`src/rtl/cpu_pkg.sv`:
```
// cpu_pkg: shared encodings for the 16-bit CISC-V multi-cycle controller.
package cpu_pkg;
  localparam logic [3:0] OP_AND = 4'b0000;
  localparam logic [3:0] OP_OR  = 4'b0001;
  localparam logic [3:0] OP_ADD = 4'b0010;
  localparam logic [3:0] OP_SUB = 4'b0110;
  localparam logic [3:0] OP_SLT = 4'b0111;
  localparam logic [3:0] OP_LW  = 4'b1000;
  localparam logic [3:0] OP_SW  = 4'b1010;
  localparam logic [3:0] OP_BNE = 4'b1110;
  localparam logic [3:0] OP_JMP = 4'b1111;
  localparam logic [2:0] ALU_ADD = 3'b000;
  localparam logic [2:0] ALU_SUB = 3'b001;
  localparam logic [2:0] ALU_AND = 3'b010;
  localparam logic [2:0] ALU_SLT = 3'b011;
  localparam logic [2:0] ALU_OR  = 3'b100;
  localparam logic [1:0] PC_INC = 2'b00;
  localparam logic [1:0] PC_BR  = 2'b01;
  localparam logic [1:0] PC_JMP = 2'b10;
  localparam logic [2:0] S_FETCH  = 3'd0;
  localparam logic [2:0] S_DECODE = 3'd1;
  localparam logic [2:0] S_EXEC   = 3'd2;
  localparam logic [2:0] S_MEM    = 3'd3;
  localparam logic [2:0] S_WB     = 3'd4;
  typedef struct packed {
    logic       is_alu;
    logic       is_lw;
    logic       is_sw;
    logic       is_bne;
    logic       is_jmp;
    logic       legal;
    logic [2:0] alu_op;
  } dec_t;
endpackage

```
`src/rtl/mc_decode.sv`:
```
// mc_decode: opcode classification and ALU function lookup.
module mc_decode
  import cpu_pkg::*;
(
  input  logic [3:0] op,
  output dec_t       dec
);
  always_comb begin
    dec = '0;
    case (op)
      OP_ADD: begin dec.is_alu = 1'b1; dec.alu_op = ALU_ADD; end
      OP_SUB: begin dec.is_alu = 1'b1; dec.alu_op = ALU_SUB; end
      OP_AND: begin dec.is_alu = 1'b1; dec.alu_op = ALU_AND; end
      OP_OR:  begin dec.is_alu = 1'b1; dec.alu_op = ALU_OR; end
      OP_SLT: begin dec.is_alu = 1'b1; dec.alu_op = ALU_SLT; end
      OP_LW:  begin dec.is_lw = 1'b1; dec.alu_op = ALU_ADD; end
      OP_SW:  begin dec.is_sw = 1'b1; dec.alu_op = ALU_ADD; end
      OP_BNE: begin dec.is_bne = 1'b1; dec.alu_op = ALU_SUB; end
      OP_JMP: begin dec.is_jmp = 1'b1; dec.alu_op = ALU_ADD; end
      default: dec = '0;
    endcase
    dec.legal = dec.is_alu | dec.is_lw | dec.is_sw | dec.is_bne | dec.is_jmp;
  end
endmodule

```
`src/rtl/multicycle_ctrl.sv`:
```
// multicycle_ctrl: FETCH/DECODE/EXEC/MEM/WB sequencer with retired-instruction counter.
module multicycle_ctrl
  import cpu_pkg::*;
(
  input  logic        clk,
  input  logic        rst,
  input  logic [3:0]  opcode,
  input  logic        alu_zero,
  input  logic        i_ready,
  input  logic        d_ready,
  output logic        i_req,
  output logic        ir_write,
  output logic        pc_write,
  output logic [1:0]  pc_src,
  output logic [2:0]  alu_op,
  output logic        alu_src,
  output logic        reg_dest,
  output logic        reg_write,
  output logic        mem_to_reg,
  output logic        mem_read,
  output logic        mem_write,
  output logic        illegal,
  output logic [15:0] instr_count
);
  logic [2:0] state, nxt;
  logic [3:0] op_q, dec_op;
  logic       fetch, decode, exec, mem, wb, retire;
  dec_t       dec;
  assign fetch  = state == S_FETCH;
  assign decode = state == S_DECODE;
  assign exec   = state == S_EXEC;
  assign mem    = state == S_MEM;
  assign wb     = state == S_WB;
  // op_q is only loaded at the end of DECODE, so legality there comes straight from the IR
  assign dec_op = decode ? opcode : op_q;
  mc_decode u_dec (.op(dec_op), .dec(dec));
  assign nxt = fetch  ? (i_ready ? S_DECODE : S_FETCH)
             : decode ? (dec.legal ? S_EXEC : S_FETCH)
             : exec   ? (dec.is_alu ? S_WB : (dec.is_lw | dec.is_sw) ? S_MEM : S_FETCH)
             : mem    ? (!d_ready ? S_MEM : dec.is_lw ? S_WB : S_FETCH)
             : S_FETCH;
  assign retire = wb | (exec & (dec.is_bne | dec.is_jmp)) | (mem & d_ready & dec.is_sw);
  assign i_req      = fetch;
  assign ir_write   = !rst & fetch & i_ready;
  assign pc_write   = !rst & ((fetch & i_ready) | (exec & (dec.is_jmp | (dec.is_bne & !alu_zero))));
  assign pc_src     = (exec & dec.is_bne) ? PC_BR : (exec & dec.is_jmp) ? PC_JMP : PC_INC;
  assign alu_op     = exec ? dec.alu_op : ALU_ADD;
  assign alu_src    = exec & (dec.is_lw | dec.is_sw);
  assign reg_write  = wb;
  assign reg_dest   = wb & dec.is_lw;
  assign mem_to_reg = wb & dec.is_lw;
  assign mem_read   = mem & dec.is_lw;
  assign mem_write  = mem & dec.is_sw;
  assign illegal    = decode & !dec.legal;
  always_ff @(posedge clk or posedge rst) begin
    if (rst) begin
      state       <= S_FETCH;
      op_q        <= '0;
      instr_count <= '0;
    end else begin
      state <= nxt;
      if (decode) op_q <= opcode;
      if (retire) instr_count <= instr_count + 16'd1;
    end
  end
endmodule

```
`config.mk`:
```
export PLATFORM = asap7
export DESIGN_NAME = multicycle_ctrl
export DESIGN_NICKNAME = d
export VERILOG_FILES = /design/src/rtl/cpu_pkg.sv /design/src/rtl/mc_decode.sv /design/src/rtl/multicycle_ctrl.sv
export SDC_FILE = /design/constraint.sdc
export NUM_CORES = 1
export LEC_CHECK = 0
export BUFFER_PORTS_ARGS = -buffer_cell BUFx2_ASAP7_75t_R
export CORE_MARGIN = 1
export CORE_UTILIZATION = 35
export CORNER = BC
export DETAILED_ROUTE_END_ITERATION = 12
export GPL_TIMING_DRIVEN = 0
export HOLD_SLACK_MARGIN = 5.0
export PLACE_DENSITY = 0.67
export SYNTH_ARGS = -nofsm -noshare
export SYNTH_HDL_FRONTEND = slang
export SYNTH_SLANG_ARGS = --single-unit
export TNS_END_PERCENT = 50
```
`constraint.sdc`:
```
# times in ps, capacitances in fF
create_clock -name clk -period 306 [get_ports clk]
set_input_delay 15.3 -clock clk [delete_from_list [all_inputs] [get_ports clk]]
set_output_delay 15.3 -clock clk [all_outputs]
set_load 0.5 [all_outputs]
```
==> key figures, run 1 <==
Route
  – Pre-antenna DRT Iters: 2
  – Average wire per standard cell: 1.47 um
  – Detail Route Antenna Nets: 0
  – DR vias/cell: 5.78
  – Via Count: 1607
  – DRC viols: 0
  – DR iter-0 viols: 20
  – Final WL: 409 um

Critical path
  – Startpoint Class: flop
  – Data required, critical path: 291 ps
  – Worst Setup SP: state[1]
  – FF-to-FF path depth: 6
  – Reg2Reg Setup Slack: 49 ps
  – Crit path to: illegal
  – R2r endpoint: instr_count[13]
  – Worst-path fanout max: 7
  – Reg2reg start: instr_count[1]
  – Worst path arrival time: 252 ps
  – CP Capture Type: output port
  – Setup CP Type: reg -> out

Final layout
  – Nets: 232
  – Non-Filler Instances: 278
  – Non-Filler Cell Area, Final: 27.2 um^2
  – Area occupied by multi-input gates: 9.94 um^2
  – Fraction of layout cells with a size suffix above 1: 0.383
  – Area grow syn2layout: 29.4%
  – Diodes inserted: 0
  – Layout fillers: 343
  – Reg area: 8.72 um^2

Synthesis
  – Primary FF master, synth: DFFASRHQNx1
  – Synth cell types: 31
  – Post-Synthesis Cells: 151
  – Commonest cells post-synth: INVx1 (30), DFFASRHQNx1 (23), AND3x1 (12)
  – Synthesized flop and latch total: 23
  – Adder-Cell Fraction of Synth Area: 0
  – Main area contributors after synthesis: DFFASRHQNx1 (41%), XNOR2x2 (6.9%), INVx1 (6.2%)
  – Largest family of logic cells by synthesized area: simple AND/OR/NAND/NOR gates
  – Post-synth ARST share: 1.00
  – Cell with the most instances after synthesis: INVx1
  – Xor/xnor share of the synthesized area: 0.102
  – Synth Area per Inst: 0.139 um^2
  – Compound-cell area share of the yosys netlist: 0.119
  – Yosys warnings: 1
  – Sequential cell area fraction in the yosys report: 0.414
  – Synth area leader: DFFASRHQNx1
  – Post-synthesis simple-gate area fraction: 0.252
  – Mapped cell area: 21.0 um^2
  – Yosys top cell area share: 0.414

Job
  – Maxcap violations: 0

STA
  – Max Slew Vio Count: 0
  – Setup TNS: 0 ps
  – Setup violators final: 0
  – Slew Limit Headroom: 0.542
  – Hold_ws: 10.1 ps
  – Final worst-path cycle share: 0.875
  – Final hold violation count: 0
  – Fmax: 3.74 GHz
  – Period minus WS final: 268 ps
  – Worst slew pin tran: 147 ps
  – Skew final: 4.29 ps
  – Worst Setup Slack, final: 38.4 ps
  – RSZ-0062 raised after global routing: false

Placement
  – Post-Place Worst Slack: 52.6 ps
  – IO buf count: 39
  – Placed Area: 26.5 um^2
  – Placer Congestion: 0.558
  – Hpwl dp: 315 um
  – Placed instance count: 268

Clock network
  – Clock latency on the worst-skew pair: 38 ps
  – CTS tree: built
  – Post-CTS resize count: 0
  – CTS Sinks: 23
  – Root Buffer: BUFx2
  – CTS H-tree depth: 1
  – Post-CTS Setup Bufs: 0
  – Reg clk slew, reported paths: 34 ps
  – CTS max path bufs: 2
  – Num CTS Buffers: 3

Power and ir drop
  – VDD IR max: 3.34 mV
  – Leakage: 15.2 nW
  – Power per Cell Area: 20000 nW/um^2

Outcome
  – Outcome: finished, final reports clean

Floorplanning
  – Die Y: 9.75 um
  – Core box area: 58.4 um^2
  – Row count: 28
  – DIE AREA: 95.1 um^2
  – Die X: 9.75 um
  – IO Pins: 40
  – Initial Util: 0.360

Global route
  – GRT Residual Overflow: 0
  – First-pass GRT wire length: 660 um
  – Gr usage total: 0.0534
  – Largest net degree at the start of global routing: 25
  – Vias in the first global route: 1481

Min path
  – Hold Path Class: in -> async
==> repair_timing <==
action,CTS,global route
setup endpoints to repair,0,0
hold endpoints to repair,3,0
hold buffers,6,0
==> cell type report <==
| cell class | instances | area share |
|---|---|---|
| sequential | 23 | 0.320 |
| inverter | 31 | 0.0520 |
| clock buffer | 3 | 0.00803 |
| timing repair buffer | 45 | 0.121 |
| buffer | 7 | 0.0337 |
| multi-input combinational | 89 | 0.365 |
| clock inverter | 1 | 0.00321 |
| tie | 23 | 0.0370 |
| tap | 56 | 0.0600 |
==> worst min-delay path by stage <==
stage,from,end
final,rst,instr_count[10]
after global routing,opcode[0],state[1]
after CTS,opcode[0],state[1]
after detailed placement,i_ready,state[0]
after global placement,i_ready,state[0]
after floorplan,i_ready,state[0]
==> per-stage QoR <==
step,utilization,power (W)
6_report,0.466,0.000543
5_1_grt,0.466,0.000565
4_1_cts,0.466,0.000546
3_5_place_dp,0.454,0.000489
3_3_place_gp,0.454,0.000488
2_1_floorplan,-,0.000425
==> cells in the final DEF (no fill, tap or decap), types with 2 or more instances in the layout <==
master	instances
DFFASRHQNx1	23
NAND2x1	2
OR3x2	2
AND4x2	2
XNOR2x2	9
OR5x1	6
INVx1	30
OA21x2	4
XNOR2x1	4
AND3x1	12
OR4x2	2
NOR2x1	4
AND4x1	3
AOI21x1	5
OR3x1	7
BUFx6f	3
OAI21x1	3
AO21x1	6
TIEHIx1	23
OR4x1	4
AND2x2	7
BUFx2	51
==> report_power, final <==
part | internal, W | leakage [nW] | switching, W
sequential | 0.000154 | 2.73 | 0.0000364
combinational | 0.000145 | 12.3 | 0.000153
clock | 0.0000158 | 0.196 | 0.0000391
total | 0.000315 | 15.2 | 0.000229
==> per-layer routing <==
| layer | vias to the layer above | routed length, um | global-route usage | part of all wire |
|---|---|---|---|---|
| M7 | - | 0 | 0 | 0 |
| M6 | 0 | 0 | 0 | 0 |
| M5 | 0 | 28 | 0.0321 | 0.068 |
| M4 | 30 | 28 | 0.0131 | 0.068 |
| M3 | 92 | 186 | 0.0929 | 0.45 |
| M2 | 865 | 165 | 0.125 | 0.40 |
| M1 | 620 | - | - | - |
==> sequential cells by signal, indices dropped and copies added (netlist names) <==
signal	cells
instr_count	16
op_q	4
state	3
==> worst max-delay path, cell delays in order (launching register included) <==
cell and delay [ps]:
DFFASRHQNx1 51, INVx1 19, OR3x4 42, AOI21x1 24
INVx1 22, OA21x2 22, OA21x2 19, BUFx2 14
==> logic make-up after synthesis <==
family                    Yosys count
AOI/OAI and AO/OA                  22
xor gates and xnor gates           13
buffers and inverters              38
DFF                                23
other                               1
and+or+nand+nor                    54
Note: power is estimated with default switching activity, not from simulation.
==> run 2: changes to the inputs <==
- GPL_TIMING_DRIVEN: 0 -> not set
==> run 2 against run 1 <==
Effect of this change: core utilization decreased by 1.3 points; clock power shrank 3%; cell area decreased by 2.8%; register-to-register slack lost 8 ps; sequential power increased by 7%; clock skew fell by 0.46 ps; die area stayed put; sequential share of layout area rose by 0.92 points; first-iteration DRC count up 140%; via count down 0.19%.
==> key figures, run 2 (synthesized netlist as in run 1, its figures left out) <==
Clock network
  – CTS max path bufs: 2 (unchanged)
  – Reg clk slew, reported paths: 31 ps (was 34 ps)
  – Num CTS Buffers: 3 (unchanged)
  – Root Buffer: BUFx2 (unchanged)
  – CTS Sinks: 23 (unchanged)
  – CTS tree: built (unchanged)
  – Clock latency on the worst-skew pair: 37 ps (was 38 ps)
  – CTS H-tree depth: 1 (unchanged)
  – Post-CTS resize count: 0 (unchanged)

STA
  – Final hold violation count: 0 (unchanged)
  – Worst slew pin tran: 65.2 ps (was 147 ps)
  – Setup violators final: 0 (unchanged)
  – Slew Limit Headroom: 0.796 (was 0.542)
  – Period minus WS final: 299 ps (was 268 ps)
  – Max Slew Vio Count: 0 (unchanged)
  – Hold_ws: 8.02 ps (was 10.1 ps)
  – Final worst-path cycle share: 0.978 (was 0.875)
  – Skew final: 3.83 ps (was 4.29 ps)
  – RSZ-0062 raised after global routing: false (unchanged)
  – Fmax: 3.34 GHz (was 3.74 GHz)
  – Worst Setup Slack, final: 6.79 ps (was 38.4 ps)
  – Setup TNS: 0 ps (unchanged)

Power and ir drop
  – Power per Cell Area: 19600 nW/um^2 (was 20000 nW/um^2)
  – VDD IR max: 3.10 mV (was 3.34 mV)
  – Leakage: 13.8 nW (was 15.2 nW)

Route
  – Wire length on M3: 191 um (was 186 um)
  – Max layer used: M5 (unchanged)
  – DR iter-0 viols: 48 (was 20)
  – Detail Route Antenna Nets: 0 (unchanged)
  – DR vias/cell: 5.88 (was 5.78)
  – Via Count: 1604 (was 1607)
  – DRC viols: 0 (unchanged)
  – M2 wire length: 155 um (was 165 um)
  – Pre-antenna DRT Iters: 3 (was 2)
  – Average wire per standard cell: 1.47 um (about the same)
  – M4 wire length: 33 um (was 28 um)
  – Final WL: 402 um (was 409 um)

Floorplanning
  – Die Y: 9.75 um (unchanged)
  – Row count: 28 (unchanged)
  – Die X: 9.75 um (unchanged)
  – IO Pins: 40 (unchanged)
  – DIE AREA: 95.1 um^2 (unchanged)
  – Core box area: 58.4 um^2 (unchanged)
  – Initial Util: 0.360 (unchanged)

Final layout
  – Largest regs: instr_count: 16 flops, op_q: 4 flops, state: 3 flops (unchanged)
  – Nets: 227 (was 232)
  – Reg with most FFs: instr_count (unchanged)
  – Most frequent cells in the layout: BUFx2 (49), INVx1 (30), DFFASRHQNx1 (23), TIEHIx1 (23), AND3x1 (12) (was BUFx2 (51), INVx1 (30), DFFASRHQNx1 (23), TIEHIx1 (23), AND3x1 (12))
  – Diodes inserted: 0 (unchanged)
  – Commonest non-fill, non-tap cell in the layout: BUFx2 (unchanged)
  – Area grow syn2layout: 25.8% (was 29.4%)
  – Non-Filler Cell Area, Final: 26.5 um^2 (was 27.2 um^2)
  – Max reg flops: 16 (unchanged)
  – Fraction of layout cells with a size suffix above 1: 0.369 (was 0.383)

Critical path
  – CP Capture Type: output port (unchanged)
  – Data required, critical path: 291 ps (about the same)
  – Setup CP Type: reg -> out (unchanged)
  – FF-to-FF path depth: 6 (unchanged)
  – Reg2reg start: state[2] (was instr_count[1])
  – Reg2Reg Setup Slack: 41 ps (was 49 ps)
  – Worst path arrival time: 284 ps (was 252 ps)
  – Worst Setup SP: state[1] (unchanged)
  – R2r endpoint: instr_count[7] (was instr_count[13])
  – Worst-path fanout max: 12 (was 7)
  – Startpoint Class: flop (unchanged)

Global route
  – First-pass GRT wire length: 679 um (was 660 um)
  – Vias in the first global route: 1513 (was 1481)
  – Gr usage total: 0.0539 (was 0.0534)
  – Largest net degree at the start of global routing: 25 (unchanged)
  – GRT Residual Overflow: 0 (unchanged)

Placement
  – IO buf count: 39 (unchanged)
  – Post-Place Worst Slack: 48.1 ps (was 52.6 ps)
  – Placed Area: 25.6 um^2 (was 26.5 um^2)
  – Placer Congestion: 0.554 (was 0.558)
  – Hpwl dp: 322 um (was 315 um)

Job
  – Maxcap violations: 0 (unchanged)

Outcome
  – Outcome: finished, final reports clean (unchanged)

Min path
  – Hold Path Class: in -> async (unchanged)
run 2: repair_timing:
| item | 4_1_cts | 5_1_grt |
|---|---|---|
| setup buffers | 0 | 0 |
| hold buffers | 7 | 0 |
| hold endpoints to repair | 26 | 0 |
run 2: per-stage QoR:
stage / power, W / instances / util
after CTS: 0.000521 / 273 / 0.453
after detailed placement: 0.000464 / 262 / 0.439
final: 0.000519 / 273 / 0.453
after global routing: 0.000539 / 273 / 0.453
after global placement: 0.000464 / 262 / 0.439
after floorplan: 0.000425 / 173 / -
run 2: layer usage:
layer | vias to the layer above | track usage
M7 | - | 0
M6 | 0 | 0
M5 | 0 | 0.0281
M4 | 27 | 0.0139
M3 | 84 | 0.105
M2 | 885 | 0.116
M1 | 608 | -
run 2: how the worst max path moves through the flow:
stage                            endpoint  slack (ps)  cells past startpoint
final                             illegal           7                      7
after global routing              illegal         0.1                      7
after CTS                         illegal           9                      7
after detailed placement   instr_count[7]          48                      6
after global placement     instr_count[7]          51                      6
after floorplan           instr_count[13]          64                      6
run 2: area by class of cell:
type | count | area, um^2
fillers | 326 | 31.9
multi-input cells | 89 | 9.94
flip-flops and latches | 23 | 8.72
repair buffers | 47 | 3.44
well taps | 56 | 1.63
inverters | 31 | 1.41
tie cells | 23 | 1.01
clock buffers | 3 | 0.219
clock inverters | 1 | 0.0875
run 2: worst max-delay path: stages, from the launching register on:
cell and delay, ps:
DFFASRHQNx1 70, INVx1 27, OR3x4 44, AOI21x1 25
INVx1 22, OA21x2 22, OA21x2 18, BUFx2 14
run 2: where the power goes:
group | leakage (nW) | total, W | internal, W | switching (W)
registers | 2.73 | 0.000203 | 0.000153 | 0.0000497
clock network | 0.196 | 0.0000534 | 0.0000157 | 0.0000377
logic | 10.9 | 0.000263 | 0.000126 | 0.000136
==> run 3: changes to the inputs <==
- CELL_PAD_IN_SITES_DETAIL_PLACEMENT: not set -> 1
- CELL_PAD_IN_SITES_GLOBAL_PLACEMENT: not set -> 1
- CORE_UTILIZATION: 35 -> 42
- PLACE_DENSITY: 0.67 -> 0.89
==> run 3 against run 2 <==
Effect of this change: die area decreased by 13%; worst setup slack better by 14 ps; total power up 0.54%; clock skew down 0.30 ps; largest cell class unchanged.
==> key figures, run 3 (synthesized netlist as in run 1, its figures left out) <==
Outcome
  – Outcome: finished, final reports clean (unchanged)

Critical path
  – Crit-path slowest cell: DFFASRHQNx1 (unchanged)
  – Critical path buffers and inverters: 3 (unchanged)
  – Worst path arrival time: 270 ps (was 284 ps)
  – CP Cell Sequence: INVx1 > AND4x2 > AOI21x1 > INVx1 > OA21x2 > OA21x2 > BUFx2 (was INVx1 > OR3x4 > AOI21x1 > INVx1 > OA21x2 > OA21x2 > BUFx2)
  – Worst path max stage delay: 67 ps (was 70 ps)
  – R2r endpoint: instr_count[7] (unchanged)
  – FF-to-FF path depth: 6 (unchanged)
  – Setup CP Type: reg -> out (unchanged)
  – Reg2Reg Setup Slack: 43 ps (was 41 ps)
  – Startpoint Class: flop (unchanged)
  – Data required, critical path: 291 ps (about the same)
  – Reg2reg start: state[2] (unchanged)
  – CP Capture Type: output port (unchanged)
  – Worst-path fanout max: 9 (was 12)
  – CP Depth: 7 (unchanged)
  – CP top delay family: buffers and inverters (was flip-flops)
  – Worst Setup SP: state[0] (was state[1])

Final layout
  – Core Util, Final: 0.553 (was 0.453)
  – Most frequent cells in the layout: BUFx2 (48), INVx1 (30), DFFASRHQNx1 (23), TIEHIx1 (23), AND3x1 (12) (was BUFx2 (49), INVx1 (30), DFFASRHQNx1 (23), TIEHIx1 (23), AND3x1 (12))
  – Area grow syn2layout: 24.6% (was 25.8%)
  – Diodes inserted: 0 (unchanged)
  – Largest regs: instr_count: 16 flops, op_q: 4 flops, state: 3 flops (unchanged)
  – Max reg flops: 16 (unchanged)
  – Reg with most FFs: instr_count (unchanged)
  – Fraction of layout cells with a size suffix above 1: 0.366 (was 0.369)
  – Layout fillers: 355 (was 326)
  – Commonest non-fill, non-tap cell in the layout: BUFx2 (unchanged)
  – Nets: 226 (was 227)

Min path
  – Hold Path Class: in -> reg (was in -> async)
  – Hold path cells: 3
  – WHS Endpoint: op_q[3]
  – Min-delay src: opcode[3]

Global route
  – Largest net degree at the start of global routing: 25 (unchanged)
  – First-pass GRT wire length: 689 um (was 679 um)
  – Gr usage total: 0.0675 (was 0.0539)
  – GRT Residual Overflow: 0 (unchanged)
  – Vias in the first global route: 1514 (was 1513)

Power and ir drop
  – VDD IR max: 3.90 mV (was 3.10 mV)
  – Power per Cell Area: 19900 nW/um^2 (was 19600 nW/um^2)
  – Leakage: 13.8 nW (about the same)

STA
  – Hold_ws: 6.52 ps (was 8.02 ps)
  – Final hold violation count: 0 (unchanged)
  – Worst slew pin tran: 67.0 ps (was 65.2 ps)
  – Skew final: 3.52 ps (was 3.83 ps)
  – Slew Limit Headroom: 0.791 (was 0.796)
  – RSZ-0062 raised after global routing: false (unchanged)
  – Fmax: 3.51 GHz (was 3.34 GHz)
  – Setup TNS: 0 ps (unchanged)
  – Setup violators final: 0 (unchanged)
  – Max Slew Vio Count: 0 (unchanged)
  – Period minus WS final: 285 ps (was 299 ps)
  – Final worst-path cycle share: 0.931 (was 0.978)

Clock network
  – Reg clk slew, reported paths: 29 ps (was 31 ps)
  – CTS Sinks: 23 (unchanged)
  – Post-CTS Setup Bufs: 0 (unchanged)
  – CTS H-tree depth: 1 (unchanged)
  – CTS max path bufs: 2 (unchanged)
  – Root Buffer: BUFx2 (unchanged)
  – Num CTS Buffers: 3 (unchanged)
  – CTS tree: built (unchanged)
  – Post-CTS resize count: 0 (unchanged)
  – Clock latency on the worst-skew pair: 36 ps (was 37 ps)

Route
  – Pre-antenna DRT Iters: 3 (unchanged)
  – Via Count: 1636 (was 1604)
  – Detail Route Antenna Nets: 0 (unchanged)
  – DR vias/cell: 6.15 (was 5.88)
  – Average wire per standard cell: 1.64 um (was 1.47 um)
  – DRC viols: 0 (unchanged)
  – DR iter-0 viols: 66 (was 48)
  – Final WL: 437 um (was 402 um)

Floorplanning
  – Core box area: 47.4 um^2 (was 58.4 um^2)
  – IO Pins: 40 (unchanged)
  – DIE AREA: 82.4 um^2 (was 95.1 um^2)
  – Die X: 9.08 um (was 9.75 um)
  – Die Y: 9.08 um (was 9.75 um)
  – Initial Util: 0.444 (was 0.360)
  – Row count: 25 (was 28)

Placement
  – Hpwl dp: 345 um (was 322 um)
  – Placer Congestion: 0.517 (was 0.554)
  – IO buf count: 39 (unchanged)

Job
  – Maxcap violations: 0 (unchanged)
## run 3: cell types whose count changed in the layout (fill, tap and decap cells not counted)
cell / change
BUFx2: -1
BUFx3: +1
INVx4: -1
## run 3: stage by stage
stage	setup WS (ps)	instances	total power [W]	cell area (um^2)
floorplan	63.6	173	0.000425	22.0
global route	15.1	266	0.000540	26.2
global placement	51.5	257	0.000465	25.6
detailed placement	48.3	257	0.000468	25.6
CTS	24.3	266	0.000522	26.2
finish	21.1	266	0.000522	26.2
## run 3: layout make-up
cell class	instances	area, um^2	share of cell area
Sequential cell	23	8.72	0.333
Clock buffer	4	0.292	0.0111
Multi-Input combinational cell	89	9.94	0.379
Timing Repair Buffer	46	3.38	0.129
Tap cell	50	1.46	0.0556
Inverter	31	1.41	0.0539
Tie cell	23	1.01	0.0384
## run 3: worst max-delay path by stage
stage,endpoint
4_1_cts,illegal
3_5_place_dp,instr_count[7]
6_report,illegal
5_1_grt,illegal
2_1_floorplan,instr_count[13]
3_3_place_gp,instr_count[7]
## run 3: worst reg2reg max path: stages, from the launching register on
cell         delay [ps]
DFFASRHQNx1          72
INVx5                14
OR4x1                28
OR3x2                30
OA211x2              49
OR5x1                39
XNOR2x2              21
## run 3: report_power, final
group	switching (W)	leakage, nW	internal (W)
Clock	0.0000343	0.174	0.0000176
Combinational	0.000143	10.9	0.000128
Sequential	0.0000460	2.73	0.000153
Total	0.000223	13.8	0.000299
## run 3: timing repair
action / in CTS / in global routing
endpoints found under the hold margin: 26 / 0
endpoints found under the setup margin: 0 / 0
hold buffers: 5 / 0
## run 3: routing by layer
metal | vias to the layer above | GRT usage | wire length [um]
M7 | - | 0 | 0
M6 | 0 | 0 | 0
M5 | 0 | 0.0227 | 17
M4 | 28 | 0.0207 | 41
M3 | 109 | 0.126 | 209
M2 | 890 | 0.161 | 169
M1 | 609 | - | -
